This design was run with a modified .lib file in place of the original IHP SG13G2 PDK's. Gate delays, capacitances and power were changed (see the excerpt below), so these are not the results of the original IHP SG13G2. The PDK's .lef, .gds and wire RC files are unchanged.

===== config.mk =====
export PLATFORM = ihp-sg13g2
export DESIGN_NAME = relation_seq_gen_flat
export DESIGN_NICKNAME = d
export VERILOG_FILES = /design/src/rtl/relation_seq_gen_if.sv /design/src/rtl/relation_seq_gen.sv /design/src/flat_wrapper.sv
export SDC_FILE = /design/constraint.sdc
export NUM_CORES = 1
export LEC_CHECK = 0
export ABC_CLOCK_PERIOD_IN_PS = 1200
export BUFFER_PORTS_ARGS = -buffer_cell sg13g2_buf_2
export CAP_MARGIN = 30
export CORE_MARGIN = 25
export CORE_UTILIZATION = 35
export DETAILED_ROUTE_END_ITERATION = 10
export LIB_FILES = /design/modified/sg13g2_stdcell_typ_1p20V_25C.lib
export REMOVE_ABC_BUFFERS = 1
export SYNTH_ARGS = -nofsm -noshare
export SYNTH_HDL_FRONTEND = slang
export SYNTH_SLANG_ARGS = --single-unit

===== constraint.sdc =====
create_clock -name clk -period 1.2 [get_ports clk]
set_input_delay 0.24 -clock clk [delete_from_list [all_inputs] [get_ports clk]]
set_output_delay 0.24 -clock clk [all_outputs]
set_load 0.02 [all_outputs]

===== src/rtl/relation_seq_gen_if.sv =====
// Handshake and control bundle for relation_seq_gen: the master side commands
// sequences and accepts pairs, the slave side (the generator) produces them.
interface relation_seq_gen_if #(
    parameter int WIDTH = 3
);
    logic             start_i;
    logic [WIDTH-1:0] seed_i;
    logic [1:0]       mode_i;
    logic [3:0]       len_i;
    logic             ready_i;
    logic             valid_o;
    logic [WIDTH-1:0] a_out_o;
    logic [WIDTH-1:0] b_out_o;
    logic             busy_o;
    logic             done_o;
    logic             trunc_o;

    modport master (
        output start_i, seed_i, mode_i, len_i, ready_i,
        input  valid_o, a_out_o, b_out_o, busy_o, done_o, trunc_o
    );

    modport slave (
        input  start_i, seed_i, mode_i, len_i, ready_i,
        output valid_o, a_out_o, b_out_o, busy_o, done_o, trunc_o
    );
endinterface


===== src/rtl/relation_seq_gen.sv =====
// Emits (a, b) pairs obeying a Gray/+1/-1/+3 relation over valid/ready.
// Define RELSEQ_WRAP_EN to wrap arithmetic modes instead of truncating at range edges.
module relation_seq_gen #(
    parameter int WIDTH = 3
) (
    input logic              clk,
    input logic              rst_n,
    relation_seq_gen_if.slave bus
);

`ifdef RELSEQ_WRAP_EN
    localparam bit WrapEn = 1'b1;
`else
    localparam bit WrapEn = 1'b0;
`endif

    typedef enum logic {IDLE, RUN} state_t;

    state_t           state_q, state_d;
    logic [WIDTH-1:0] a_q, a_d, b_q, b_d, seed_q, seed_d, k_q, k_d;
    logic [1:0]       mode_q, mode_d;
    logic [3:0]       len_q, len_d, cnt_q, cnt_d;
    logic             valid_q, valid_d, busy_q, busy_d;
    logic             done_q, done_d, trunc_q, trunc_d;
    logic [WIDTH:0]   startStep, runStep;
    logic [WIDTH-1:0] kPlus2;
    logic             startCross, runCross, lastPair;

    // The extra top bit carries the carry/borrow that flags a range crossing.
    function automatic logic [WIDTH:0] arithStep(input logic [WIDTH-1:0] v,
                                                 input logic [1:0] m);
        logic [WIDTH:0] x;
        x = {1'b0, v};
        case (m)
            2'b01:   arithStep = x + (WIDTH+1)'(1);
            2'b10:   arithStep = x - (WIDTH+1)'(1);
            2'b11:   arithStep = x + (WIDTH+1)'(3);
            default: arithStep = {1'b0, v ^ WIDTH'(1)};
        endcase
    endfunction

    function automatic logic [WIDTH-1:0] grayCode(input logic [WIDTH-1:0] k);
        grayCode = k ^ (k >> 1);
    endfunction

    always_comb begin
        kPlus2     = k_q + WIDTH'(2);
        startStep  = arithStep(bus.seed_i, bus.mode_i);
        runStep    = (mode_q == 2'b00) ? {1'b0, seed_q ^ grayCode(kPlus2)}
                                       : arithStep(b_q, mode_q);
        startCross = !WrapEn && startStep[WIDTH];
        runCross   = !WrapEn && runStep[WIDTH];
        lastPair   = (cnt_q + 4'd1) == len_q;

        state_d = state_q;
        a_d     = a_q;
        b_d     = b_q;
        seed_d  = seed_q;
        k_d     = k_q;
        mode_d  = mode_q;
        len_d   = len_q;
        cnt_d   = cnt_q;
        valid_d = valid_q;
        busy_d  = busy_q;
        trunc_d = trunc_q;
        done_d  = 1'b0;

        case (state_q)
            IDLE: begin
                if (bus.start_i) begin
                    seed_d  = bus.seed_i;
                    mode_d  = bus.mode_i;
                    len_d   = bus.len_i;
                    k_d     = '0;
                    cnt_d   = '0;
                    trunc_d = 1'b0;
                    if (bus.len_i == 4'd0) begin
                        done_d = 1'b1;
                    end else if (startCross) begin
                        done_d  = 1'b1;
                        trunc_d = 1'b1;
                    end else begin
                        state_d = RUN;
                        valid_d = 1'b1;
                        busy_d  = 1'b1;
                        a_d     = bus.seed_i;
                        b_d     = startStep[WIDTH-1:0];
                    end
                end
            end
            RUN: begin
                // A crossing only truncates when more pairs were still owed.
                if (bus.ready_i) begin
                    if (lastPair || runCross) begin
                        state_d = IDLE;
                        valid_d = 1'b0;
                        busy_d  = 1'b0;
                        done_d  = 1'b1;
                        trunc_d = runCross && !lastPair;
                    end else begin
                        a_d   = b_q;
                        b_d   = runStep[WIDTH-1:0];
                        k_d   = k_q + WIDTH'(1);
                        cnt_d = cnt_q + 4'd1;
                    end
                end
            end
            default: state_d = IDLE;
        endcase
    end

    always_ff @(posedge clk or negedge rst_n) begin
        if (!rst_n) begin
            state_q <= IDLE;
            a_q     <= '0;
            b_q     <= '0;
            seed_q  <= '0;
            k_q     <= '0;
            mode_q  <= '0;
            len_q   <= '0;
            cnt_q   <= '0;
            valid_q <= 1'b0;
            busy_q  <= 1'b0;
            done_q  <= 1'b0;
            trunc_q <= 1'b0;
        end else begin
            state_q <= state_d;
            a_q     <= a_d;
            b_q     <= b_d;
            seed_q  <= seed_d;
            k_q     <= k_d;
            mode_q  <= mode_d;
            len_q   <= len_d;
            cnt_q   <= cnt_d;
            valid_q <= valid_d;
            busy_q  <= busy_d;
            done_q  <= done_d;
            trunc_q <= trunc_d;
        end
    end

    assign bus.valid_o = valid_q;
    assign bus.a_out_o = a_q;
    assign bus.b_out_o = b_q;
    assign bus.busy_o  = busy_q;
    assign bus.done_o  = done_q;
    assign bus.trunc_o = trunc_q;

endmodule


===== src/flat_wrapper.sv =====
// flat-port wrapper written by rule: the top's interface ports become plain ports
module relation_seq_gen_flat 
#(
    parameter int WIDTH = 3
)
  (clk, rst_n, bus_start_i, bus_seed_i, bus_mode_i, bus_len_i, bus_ready_i, bus_valid_o, bus_a_out_o, bus_b_out_o, bus_busy_o, bus_done_o, bus_trunc_o);
  relation_seq_gen_if #(.WIDTH(WIDTH)) bus_i ();
  input logic clk;
  input logic rst_n;
  input wire logic [$bits(bus_i.start_i)-1:0] bus_start_i;
  input wire logic [$bits(bus_i.seed_i)-1:0] bus_seed_i;
  input wire logic [$bits(bus_i.mode_i)-1:0] bus_mode_i;
  input wire logic [$bits(bus_i.len_i)-1:0] bus_len_i;
  input wire logic [$bits(bus_i.ready_i)-1:0] bus_ready_i;
  output wire logic [$bits(bus_i.valid_o)-1:0] bus_valid_o;
  output wire logic [$bits(bus_i.a_out_o)-1:0] bus_a_out_o;
  output wire logic [$bits(bus_i.b_out_o)-1:0] bus_b_out_o;
  output wire logic [$bits(bus_i.busy_o)-1:0] bus_busy_o;
  output wire logic [$bits(bus_i.done_o)-1:0] bus_done_o;
  output wire logic [$bits(bus_i.trunc_o)-1:0] bus_trunc_o;
  assign bus_i.start_i = bus_start_i;
  assign bus_i.seed_i = bus_seed_i;
  assign bus_i.mode_i = bus_mode_i;
  assign bus_i.len_i = bus_len_i;
  assign bus_i.ready_i = bus_ready_i;
  assign bus_valid_o = bus_i.valid_o;
  assign bus_a_out_o = bus_i.a_out_o;
  assign bus_b_out_o = bus_i.b_out_o;
  assign bus_busy_o = bus_i.busy_o;
  assign bus_done_o = bus_i.done_o;
  assign bus_trunc_o = bus_i.trunc_o;
  relation_seq_gen #(.WIDTH(WIDTH)) u_core (.clk(clk), .rst_n(rst_n), .bus(bus_i));
endmodule

===== ihp-sg13g2_excerpts/config.mk =====
# Excerpt of ihp-sg13g2/config.mk
# The design's config.mk overrides what is set with ?=.
export DONT_USE_CELLS += \
sg13g2_lgcp_1 \
sg13g2_sighold \
sg13g2_slgcp_1 \
sg13g2_dfrbp_2
export IO_PLACER_V ?= Metal2
export IO_PLACER_H ?= Metal3
export MIN_ROUTING_LAYER    ?= Metal2
export MAX_ROUTING_LAYER    ?= Metal5

===== ihp-sg13g2_excerpts/tech.lef =====
# Excerpt of ihp-sg13g2/lef/sg13g2_tech.lef
LAYER Metal1
  TYPE ROUTING ;
  DIRECTION HORIZONTAL ;
  PITCH 0.42 ;
  WIDTH 0.16 ;
END Metal1
LAYER Metal2
  TYPE ROUTING ;
  DIRECTION VERTICAL ;
  PITCH 0.48 ;
  WIDTH 0.20 ;
END Metal2
LAYER Metal3
  TYPE ROUTING ;
  DIRECTION HORIZONTAL ;
  PITCH 0.42 ;
  WIDTH 0.20 ;
END Metal3
LAYER Metal4
  TYPE ROUTING ;
  DIRECTION VERTICAL ;
  PITCH 0.48 ;
  WIDTH 0.20 ;
END Metal4
LAYER Metal5
  TYPE ROUTING ;
  DIRECTION HORIZONTAL ;
  PITCH 0.42 ;
  WIDTH 0.20 ;
END Metal5
# Excerpt of ihp-sg13g2/lef/sg13g2_stdcell.lef
SITE CoreSite
  CLASS CORE ;
  SIZE 0.48 BY 3.78 ;
END CoreSite

===== ihp-sg13g2_excerpts/setRC.tcl =====
# Excerpt of ihp-sg13g2/setRC.tcl
# Resistance in kohm and capacitance in pF, per um of wire. Final timing uses extracted values instead.
set_layer_rc -layer Metal2 -resistance 2.53519E-03 -capacitance 1.69121E-04
set_layer_rc -layer Metal3 -resistance 1.54329E-03 -capacitance 1.82832E-04
set_layer_rc -layer Metal4 -resistance 6.31424E-04 -capacitance 1.66454E-04
set_layer_rc -layer Metal5 -resistance 6.84051E-04 -capacitance 8.57431E-05
set_wire_rc -signal -resistance 2.07259E-03 -capacitance 1.73072E-04
set_wire_rc -clock -resistance 2.48603E-03 -capacitance 1.44812E-04

===== ihp-sg13g2_excerpts/modified/cells.lib =====
/* Modified .lib (not the original IHP SG13G2 values) */
/* Excerpt of the modified library that the flow read. Cells: for some kinds of gate, the type with
   the most instances after synthesis. It also covers part of the worst setup path after synthesis.
   Some of that path's arcs have their delay table, with only the index points near the path's slews
   and loads. Of an arc's conditions, only those that set its delay on the path are kept. The other
   tables are samples, cut to their first index points. Other cells, attributes and tables are
   omitted. */
/* /design/modified/sg13g2_stdcell_typ_1p20V_25C.lib (modified) */
library (sg13g2_stdcell_typ_1p20V_25C) {
  delay_model : table_lookup;
  capacitive_load_unit (1,pf);
  leakage_power_unit : "1pW";
  time_unit : "1ns";
  voltage_unit : "1V";
  nom_voltage : 1.2;
  power_lut_template (POWER_7x7ds1) {
    variable_1 : input_transition_time;
    variable_2 : total_output_net_capacitance;
  }
  lu_table_template (TIMING_DELAY_7x7ds1) {
    variable_1 : input_net_transition;
    variable_2 : total_output_net_capacitance;
  }
  power_lut_template (passive_POWER_7x1ds1) {
    variable_1 : input_transition_time;
  }
  cell (sg13g2_a21oi_1) {
    area : 9.072;
    cell_leakage_power : 123.635;
    pin (Y) {
      direction : "output";
      function : "!((A1*A2)+B1)";
      timing () {
        related_pin : "A1";
        timing_sense : negative_unate;
        timing_type : combinational;
        cell_rise (TIMING_DELAY_7x7ds1) {
          index_1 ("0.0186, 0.0966, 0.174");
          index_2 ("0.001, 0.0234, 0.039");
          values ( \
            "0.0272079, 0.103648, 0.155867", \
            "0.0421357, 0.122474, 0.174939", \
            "0.0503072, 0.138302, 0.191435" \
          );
        }
      }
    }
    pin (A1) {
      direction : "input";
      capacitance : 0.00229058;
    }
    pin (A2) {
      direction : "input";
      capacitance : 0.00231761;
    }
    pin (B1) {
      direction : "input";
      capacitance : 0.0021875;
    }
  }
  cell (sg13g2_and2_1) {
    area : 9.072;
    cell_leakage_power : 242.194;
    pin (X) {
      direction : "output";
      function : "(A*B)";
      timing () {
        related_pin : "A";
        timing_sense : positive_unate;
        timing_type : combinational;
        cell_rise (TIMING_DELAY_7x7ds1) {
          index_1 ("0.0186, 0.0966, 0.174");
          index_2 ("0.001, 0.0234");
          values ( \
            "0.051712, 0.105364", \
            "0.07682, 0.131231", \
            "0.0932966, 0.148352" \
          );
        }
      }
    }
    pin (A) {
      direction : "input";
      capacitance : 0.00200862;
    }
    pin (B) {
      direction : "input";
      capacitance : 0.00200353;
    }
  }
  cell (sg13g2_buf_1) {
    area : 7.2576;
    cell_leakage_power : 150.031;
    pin (X) {
      direction : "output";
      function : "A";
    }
    pin (A) {
      direction : "input";
      capacitance : 0.00237656;
    }
  }
  cell (sg13g2_buf_4) {
    area : 14.5152;
    pin (X) {
      direction : "output";
      function : "A";
      timing () {
        related_pin : "A";
        timing_sense : positive_unate;
        timing_type : combinational;
        cell_rise (TIMING_DELAY_7x7ds1) {
          index_1 ("0.0186, 0.0966");
          index_2 ("0.001, 0.0936, 0.156");
          values ( \
            "0.077949, 0.161119, 0.209543", \
            "0.123818, 0.208289, 0.256462" \
          );
        }
      }
    }
    pin (A) {
      direction : "input";
      capacitance : 0.00388726;
    }
  }
  cell (sg13g2_dfrbpq_1) {
    area : 48.9888;
    cell_leakage_power : 878.088;
    pin (Q) {
      direction : "output";
      function : "IQ";
      timing () {
        related_pin : "CLK";
        timing_sense : non_unate;
        timing_type : rising_edge;
        cell_rise (TIMING_DELAY_7x7ds1) {
          index_1 ("0.0186, 0.0966");
          index_2 ("0.001, 0.0234, 0.039");
          values ( \
            "0.142244, 0.201616, 0.241034", \
            "0.176434, 0.236329, 0.275852" \
          );
        }
      }
    }
    pin (CLK) {
      direction : "input";
      capacitance : 0.0026312;
      internal_power () {
        rise_power (passive_POWER_7x1ds1) {
          index_1 ("0.0186, 0.0966, 0.174");
          values ( \
            "0.0104945, 0.0101275, 0.0101526" \
          );
        }
      }
    }
    pin (D) {
      direction : "input";
      capacitance : 0.00134864;
    }
    pin (RESET_B) {
      direction : "input";
      capacitance : 0.00483233;
    }
    ff (IQ,IQN) {
      clear : "RESET_B'";
      clocked_on : "CLK";
      next_state : "D";
    }
  }
  cell (sg13g2_inv_1) {
    area : 5.4432;
    cell_leakage_power : 68.6735;
    pin (Y) {
      direction : "output";
      function : "!(A)";
      timing () {
        related_pin : "A";
        timing_sense : negative_unate;
        timing_type : combinational;
        cell_rise (TIMING_DELAY_7x7ds1) {
          index_1 ("0.0186, 0.0966");
          index_2 ("0.001, 0.0234, 0.039");
          values ( \
            "0.0166574, 0.0687665, 0.103791", \
            "0.0322651, 0.103177, 0.139597" \
          );
        }
      }
    }
    pin (A) {
      direction : "input";
      capacitance : 0.00252336;
    }
  }
  cell (sg13g2_mux2_1) {
    area : 18.144;
    cell_leakage_power : 367.045;
    pin (X) {
      direction : "output";
      function : "(!S*A0)+(S*A1)";
      timing () {
        related_pin : "S";
        timing_sense : negative_unate;
        timing_type : combinational;
        when : "(A0 * !A1)";
        cell_rise (TIMING_DELAY_7x7ds1) {
          index_1 ("0.0186, 0.0966");
          index_2 ("0.001, 0.0234");
          values ( \
            "0.112095, 0.17926", \
            "0.144397, 0.211663" \
          );
        }
      }
      internal_power () {
        related_pin : "S";
        rise_power (POWER_7x7ds1) {
          index_1 ("0.0186, 0.0966");
          index_2 ("0.001, 0.0234, 0.039");
          values ( \
            "0.00744295, 0.00775504, 0.00777759", \
            "0.00736805, 0.00766432, 0.00771221" \
          );
        }
      }
    }
    pin (A0) {
      direction : "input";
      capacitance : 0.00289177;
    }
    pin (A1) {
      direction : "input";
      capacitance : 0.00299999;
    }
    pin (S) {
      direction : "input";
      capacitance : 0.00525232;
    }
  }
  cell (sg13g2_nand2_1) {
    area : 7.2576;
    cell_leakage_power : 124.306;
    pin (Y) {
      direction : "output";
      function : "!(A*B)";
    }
    pin (A) {
      direction : "input";
      capacitance : 0.0024819;
    }
    pin (B) {
      direction : "input";
      capacitance : 0.00256118;
    }
  }
  cell (sg13g2_nand3_1) {
    area : 9.072;
    pin (Y) {
      direction : "output";
      function : "!(A*B*C)";
      timing () {
        related_pin : "C";
        timing_sense : negative_unate;
        timing_type : combinational;
        cell_fall (TIMING_DELAY_7x7ds1) {
          index_1 ("0.0186, 0.0966");
          index_2 ("0.001, 0.0234");
          values ( \
            "0.0382912, 0.128984", \
            "0.0555382, 0.149921" \
          );
        }
      }
    }
    pin (A) {
      direction : "input";
      capacitance : 0.0024766;
    }
    pin (B) {
      direction : "input";
      capacitance : 0.00258816;
    }
    pin (C) {
      direction : "input";
      capacitance : 0.00256209;
    }
  }
  cell (sg13g2_nor2_1) {
    area : 7.2576;
    cell_leakage_power : 123.556;
    pin (Y) {
      direction : "output";
      function : "!(A+B)";
      timing () {
        related_pin : "A";
        timing_sense : negative_unate;
        timing_type : combinational;
        cell_rise (TIMING_DELAY_7x7ds1) {
          index_1 ("0.0186, 0.0966");
          index_2 ("0.001, 0.0234, 0.039");
          values ( \
            "0.0432063, 0.178105, 0.270577", \
            "0.0675789, 0.210161, 0.302945" \
          );
        }
      }
    }
    pin (A) {
      direction : "input";
      capacitance : 0.0022197;
    }
    pin (B) {
      direction : "input";
      capacitance : 0.00213091;
    }
  }
  cell (sg13g2_o21ai_1) {
    area : 9.072;
    cell_leakage_power : 219.087;
    pin (Y) {
      direction : "output";
      function : "!((A1+A2)*B1)";
      timing () {
        related_pin : "A2";
        timing_sense : negative_unate;
        timing_type : combinational;
        cell_rise (TIMING_DELAY_7x7ds1) {
          index_1 ("0.0186, 0.0966, 0.174");
          index_2 ("0.001, 0.0234");
          values ( \
            "0.0584838, 0.216364", \
            "0.0878974, 0.251992", \
            "0.108542, 0.286795" \
          );
        }
      }
    }
    pin (A1) {
      direction : "input";
      capacitance : 0.0028321;
    }
    pin (A2) {
      direction : "input";
      capacitance : 0.0028061;
    }
    pin (B1) {
      direction : "input";
      capacitance : 0.00269609;
    }
  }
  cell (sg13g2_or2_1) {
    area : 9.072;
    cell_leakage_power : 225.194;
    pin (X) {
      direction : "output";
      function : "(A+B)";
      timing () {
        related_pin : "A";
        timing_sense : positive_unate;
        timing_type : combinational;
        cell_rise (TIMING_DELAY_7x7ds1) {
          index_1 ("0.0186, 0.0966, 0.174");
          index_2 ("0.001, 0.0234, 0.039");
          values ( \
            "0.0326927, 0.0709578, 0.0961489", \
            "0.0542476, 0.0928162, 0.118038", \
            "0.0681483, 0.107221, 0.132419" \
          );
        }
      }
    }
    pin (A) {
      direction : "input";
      capacitance : 0.00207375;
    }
    pin (B) {
      direction : "input";
      capacitance : 0.00192958;
    }
  }
  cell (sg13g2_xor2_1) {
    area : 14.5152;
    cell_leakage_power : 343.76;
    pin (X) {
      direction : "output";
      function : "(A^B)";
      timing () {
        related_pin : "B";
        timing_sense : positive_unate;
        timing_type : combinational;
        when : "!A";
        cell_fall (TIMING_DELAY_7x7ds1) {
          index_1 ("0.0186, 0.0966");
          index_2 ("0.001, 0.0234");
          values ( \
            "0.0680102, 0.119176", \
            "0.0942295, 0.146609" \
          );
        }
      }
      internal_power () {
        related_pin : "B";
        rise_power (POWER_7x7ds1) {
          index_1 ("0.0186, 0.0966");
          index_2 ("0.001, 0.0234");
          values ( \
            "0.00556616, 0.00523819", \
            "0.0050203, 0.00497681" \
          );
        }
      }
    }
    pin (A) {
      direction : "input";
      capacitance : 0.00597508;
    }
    pin (B) {
      direction : "input";
      capacitance : 0.00534103;
    }
  }
}

The following results are with the modified .lib, not the original.
Use of the excerpt's cells after synthesis
{"cell": "dfrbpq_1", "count": 26, "area_um2": 1273.7}
{"cell": "mux2_1", "count": 20, "area_um2": 362.9}
{"cell": "nor2_1", "count": 13, "area_um2": 94.3}
{"cell": "a21oi_1", "count": 10, "area_um2": 90.7}
{"cell": "nand2_1", "count": 9, "area_um2": 65.3}
{"cell": "xor2_1", "count": 8, "area_um2": 116.1}
{"cell": "o21ai_1", "count": 7, "area_um2": 63.5}
{"cell": "inv_1", "count": 4, "area_um2": 21.8}
{"cell": "and2_1", "count": 2, "area_um2": 18.1}
{"cell": "buf_1", "count": 2, "area_um2": 14.5}
{"cell": "buf_4", "count": 1, "area_um2": 14.5}
{"cell": "nand3_1", "count": 1, "area_um2": 9.1}
{"cell": "or2_1", "count": 1, "area_um2": 9.1}
{"cell": "types not in the excerpt (12)", "count": 44, "area_um2": 497.1}
{"cell": "total", "count": 148, "area_um2": 2650.8}

Slew, load and delay along the worst setup path after synthesis
No wires, ideal clock.
{"block": "synth_launch", "path_type": "reg2reg", "launch_clock_arrival_ns": 0.0000}
{"cell": "dfrbpq_1", "arc": "CLK -> Q", "edges": "rise -> rise", "input_transition_ns": 0.0000, "output_load_pF": 0.0198, "arc_delay_ns": 0.1839, "out_arrival_ns": 0.1839}
{"cell": "nand3_1", "arc": "C -> Y", "edges": "rise -> fall", "input_transition_ns": 0.0814, "output_load_pF": 0.0053, "arc_delay_ns": 0.0700, "out_arrival_ns": 0.2539}
{"cell": "xor2_1", "arc": "B -> X", "edges": "fall -> fall", "input_transition_ns": 0.0502, "output_load_pF": 0.0075, "arc_delay_ns": 0.0936, "out_arrival_ns": 0.3475}
{"cell": "xnor2_1", "arc": "B -> Y", "edges": "fall -> fall", "input_transition_ns": 0.0573, "output_load_pF": 0.0074, "arc_delay_ns": 0.0958, "out_arrival_ns": 0.4433}
{"cell": "o21ai_1", "arc": "A2 -> Y", "edges": "fall -> rise", "input_transition_ns": 0.0544, "output_load_pF": 0.0040, "arc_delay_ns": 0.0939, "out_arrival_ns": 0.5372}
{"cell": "buf_4", "arc": "A -> X", "edges": "rise -> rise", "input_transition_ns": 0.0813, "output_load_pF": 0.0257, "arc_delay_ns": 0.1373, "out_arrival_ns": 0.6745}
{"cell": "nand2_2", "arc": "A -> Y", "edges": "rise -> fall", "input_transition_ns": 0.0492, "output_load_pF": 0.0312, "arc_delay_ns": 0.0722, "out_arrival_ns": 0.7467}
{"cell": "mux2_1", "arc": "S -> X", "edges": "fall -> rise", "input_transition_ns": 0.0705, "output_load_pF": 0.0013, "arc_delay_ns": 0.1346, "out_arrival_ns": 0.8813}
{"block": "synth_capture", "t_arrival_ns": 0.8813, "required_ns": 1.0930, "path_slack_ns": 0.2117}

The following results are with the modified .lib, not the original.
==> run summary <==
Final Skew: 8.241 ps
Tcrit/Tclk final: 88.53%
hold_sp: bus_start_i
Metal3 Routed Length: 2108 um
worst-path fanout max: 8
hold crit path type: primary input to register
DIE AREA: 0.01878 mm^2
post-synth cell types: 25
Worst Hold End: u_core.state_q
worst skew pair latency: 220 ps
WL final: 4904 um
Pint: 0.002409 W
clock sinks: 26
stages on the worst setup path: 6
flop and latch count out of synthesis: 26
worst path arrival time: 1170 ps
Final Hold Vio Count: 0
switch share: 30.29%
Top FF cell, synth: dfrbpq_1
first-pass GRT wire length: 8056 um
Crit path required time: 1310 ps
RSZ-0062 raised after global routing: no
largest net degree at the start of global routing: 9
Tightest Pin Transition: 244.8 ps
Syn Area/Cell: 17.91 um^2
initial antenna violation count: 0
slowest CP cell: dfrbpq_1
vias in the first global route: 1,217
cell family with most CP delay: flip-flops
clock share of power: 10.4%
max cap viols: 0
total congestion overflow: 0
sw power: 0.001047 W
worst vdd ir: 6390 uV
Area contributors post-synth: dfrbpq_1 48%, mux2_1 14%, xor2_1 4.4%
TritonCTS clock tree: built
max layer used: Metal4
endpoints failing setup: 0
Mapped Cells: 148
Row Count: 22
max-fanout violation count: 0
Num CTS Buffers: 5
setup TNS: 0 ps
post-synth top area share: 48.05%
XOR/XNOR share of the synthesized area: 7.666%
worst r2r src: u_core.cnt_q[0]
Critical Path Source Type: register
largest family of logic cells by synthesized area: simple AND/OR/NAND/NOR gates
share of layout cells above drive strength 1: 17.68%
Cell Count, Final, Fillers Out: 181
Reg power frac: 55.4%
fmax: 0.9413 GHz
GPL Wtd Cong: 0.4800
WL per Instance: 27.09 um
Worst setup EP type: register
relative max-transition margin: 90.24%
R2R Setup Slk: 140 ps
leakage: 306.8 nW
clk buf depth: 2
Routed Antenna Nets: 0
CP peak stage delay: 230 ps
Post-Syn Area: 0.002651 mm^2
Tot GR Track Use: 3.728%
PortBufs: 22
simple-gate share of the synthesized area: 16.15%
Worst Hold Depth: 3
n_diodes: 0
total I/O pin count: 23
post-synthesis compound-gate area fraction: 12.18%
RR Endpoint: u_core.bus.b_out_o[2]
Pwr Density: 1166 mW/mm^2
critical path cell sequence: nand3_1 > xor2_1 > xnor2_1 > o21ai_1 > nand2_2 > mux2_1
CTS H-tree lvls: 2
post_cts resized: 0
router iterations before antenna repair: 4
nets: 194
Well Taps: 0
Die Wd: 137.0 um
sequential-to-total area share from yosys stat: 48.05%
vias: 1,140
hold_buf cts: 0
Iter 0 DRT Violations: 80
Detail Placement HPWL: 3846 um
WS Path Type: register to register
post-synthesis mux area share: 13.69%
buffers and inverters on the worst path: 0
Post-Place Cells: 174
most numerous cell in the Yosys netlist: dfrbpq_1
crit path time final: 1062 ps
CTS root buf: buf_4
Register-to-Register Path Depth: 6
# Post-CTS Setup Buffers: 0
die height: 137.0 um
Metal2 wire length: 2727 um
Synth area leader: dfrbpq_1
core footprint: 0.007185 mm^2
DRC: 0
area delta synth->final: 11.77%
Vias/cell: 6.298
initial core utilization: 36.89%
top post-synthesis cells by count: 26 x dfrbpq_1, 20 x mux2_1, 13 x nor2_1
Metal4 Wirelength: 68 um
Reg clk slew, reported paths: 50 ps
outcome: complete, no violations
Yosys warnings: 1
combinational power share: 34.3%
Slew Viols, Final: 0
## flip-flops by register name, indices dropped and copies added (netlist names)
name / flops
u_core.bus.b_out_o: 3
u_core.cnt_q: 4
u_core.state_q: 1
u_core.mode_q: 2
u_core.bus.done_o: 1
u_core.bus.a_out_o: 3
u_core.bus.trunc_o: 1
u_core.len_q: 4
u_core.bus.valid_o: 1
u_core.seed_q: 3
u_core.k_q: 3
## cells in the final DEF (no fill, tap or decap)
master,count
a22oi_1,2
nor2_1,13
xor2_1,8
a21oi_1,10
and2_1,2
or2_1,1
nand2b_1,8
dfrbpq_1,26
a221oi_1,4
nor3_1,7
inv_1,4
buf_2,25
nand2_2,1
buf_1,7
nand2_1,9
buf_4,5
nand3b_1,2
o21ai_1,7
nor2b_1,4
nor4_1,1
nor2b_2,1
nand3_1,1
xnor2_1,6
mux2_1,20
a21o_1,7
## worst register-to-register path, stage delays in order (launching register included)
cell and delay (ps):
dfrbpq_1 230, nand3_1 80, xor2_1 100, xnor2_1 100, o21ai_1 160, nand2_2 130
mux2_1 160
## worst max-delay path by stage
stage,startpoint,slack [ps],to
2_1_floorplan,bus_start_i,80,u_core.bus.b_out_o[2]
3_3_place_gp,bus_seed_i[0],120,u_core.bus.a_out_o[1]
3_5_place_dp,u_core.cnt_q[0],100,u_core.k_q[2]
4_1_cts,u_core.cnt_q[0],90,u_core.k_q[2]
5_1_grt,u_core.cnt_q[0],20,u_core.k_q[2]
6_report,u_core.cnt_q[0],140,u_core.bus.b_out_o[2]
## layer usage
layer	global-route usage, %	vias up
Metal1	-	603
Metal2	9.537	519
Metal3	5.791	18
Metal4	0	0
Metal5	0	-
## power by group through the flow
| stage | combinational [W] | sequential, W | clock [W] |
|---|---|---|---|
| finish | 0.00118 | 0.00191 | 0.000358 |
| global route | 0.00135 | 0.00196 | 0.000403 |
| CTS | 0.00120 | 0.00192 | 0.000368 |
| detailed placement | 0.00118 | 0.00193 | 0 |
| global placement | 0.00113 | 0.00192 | 0 |
| floorplan | 0.000750 | 0.00196 | 0 |
## cell families (layout without fill, tap and decap cells)
family	Yosys count	in the layout
DFF	26	26
muxes	20	20
and+or+nand+nor	50	50
xor gates and xnor gates	14	14
AOI/OAI and AO/OA	30	30
buffers and inverters	8	41
## per-stage QoR
| step | worst slack, ps | utilization [%] | hold WS (ps) | area (um^2) | total power [W] |
|---|---|---|---|---|---|
| 6_report | 137.7 | 41.24 | 174.6 | 2963 | 0.003456 |
| 5_1_grt | 24.74 | 41.24 | 161.4 | 2963 | 0.003715 |
| 4_1_cts | 92.25 | 41.21 | 167.5 | 2961 | 0.003484 |
| 3_5_place_dp | 102.6 | 39.95 | 248.2 | 2870 | 0.003115 |
| 3_3_place_gp | 121.6 | 39.95 | 243.9 | 2870 | 0.003050 |
| 2_1_floorplan | 77.82 | - | 237.0 | 2613 | 0.002712 |
## area by class of cell
| cell class | count | area, um^2 |
|---|---|---|
| multi-input combinational | 114 | 1317 |
| timing repair buffer | 30 | 259.5 |
| inverter | 4 | 21.77 |
| sequential | 26 | 1274 |
| clock buffer | 7 | 90.72 |
| fill | 449 | 4222 |
(Power assumes the default switching activity.)
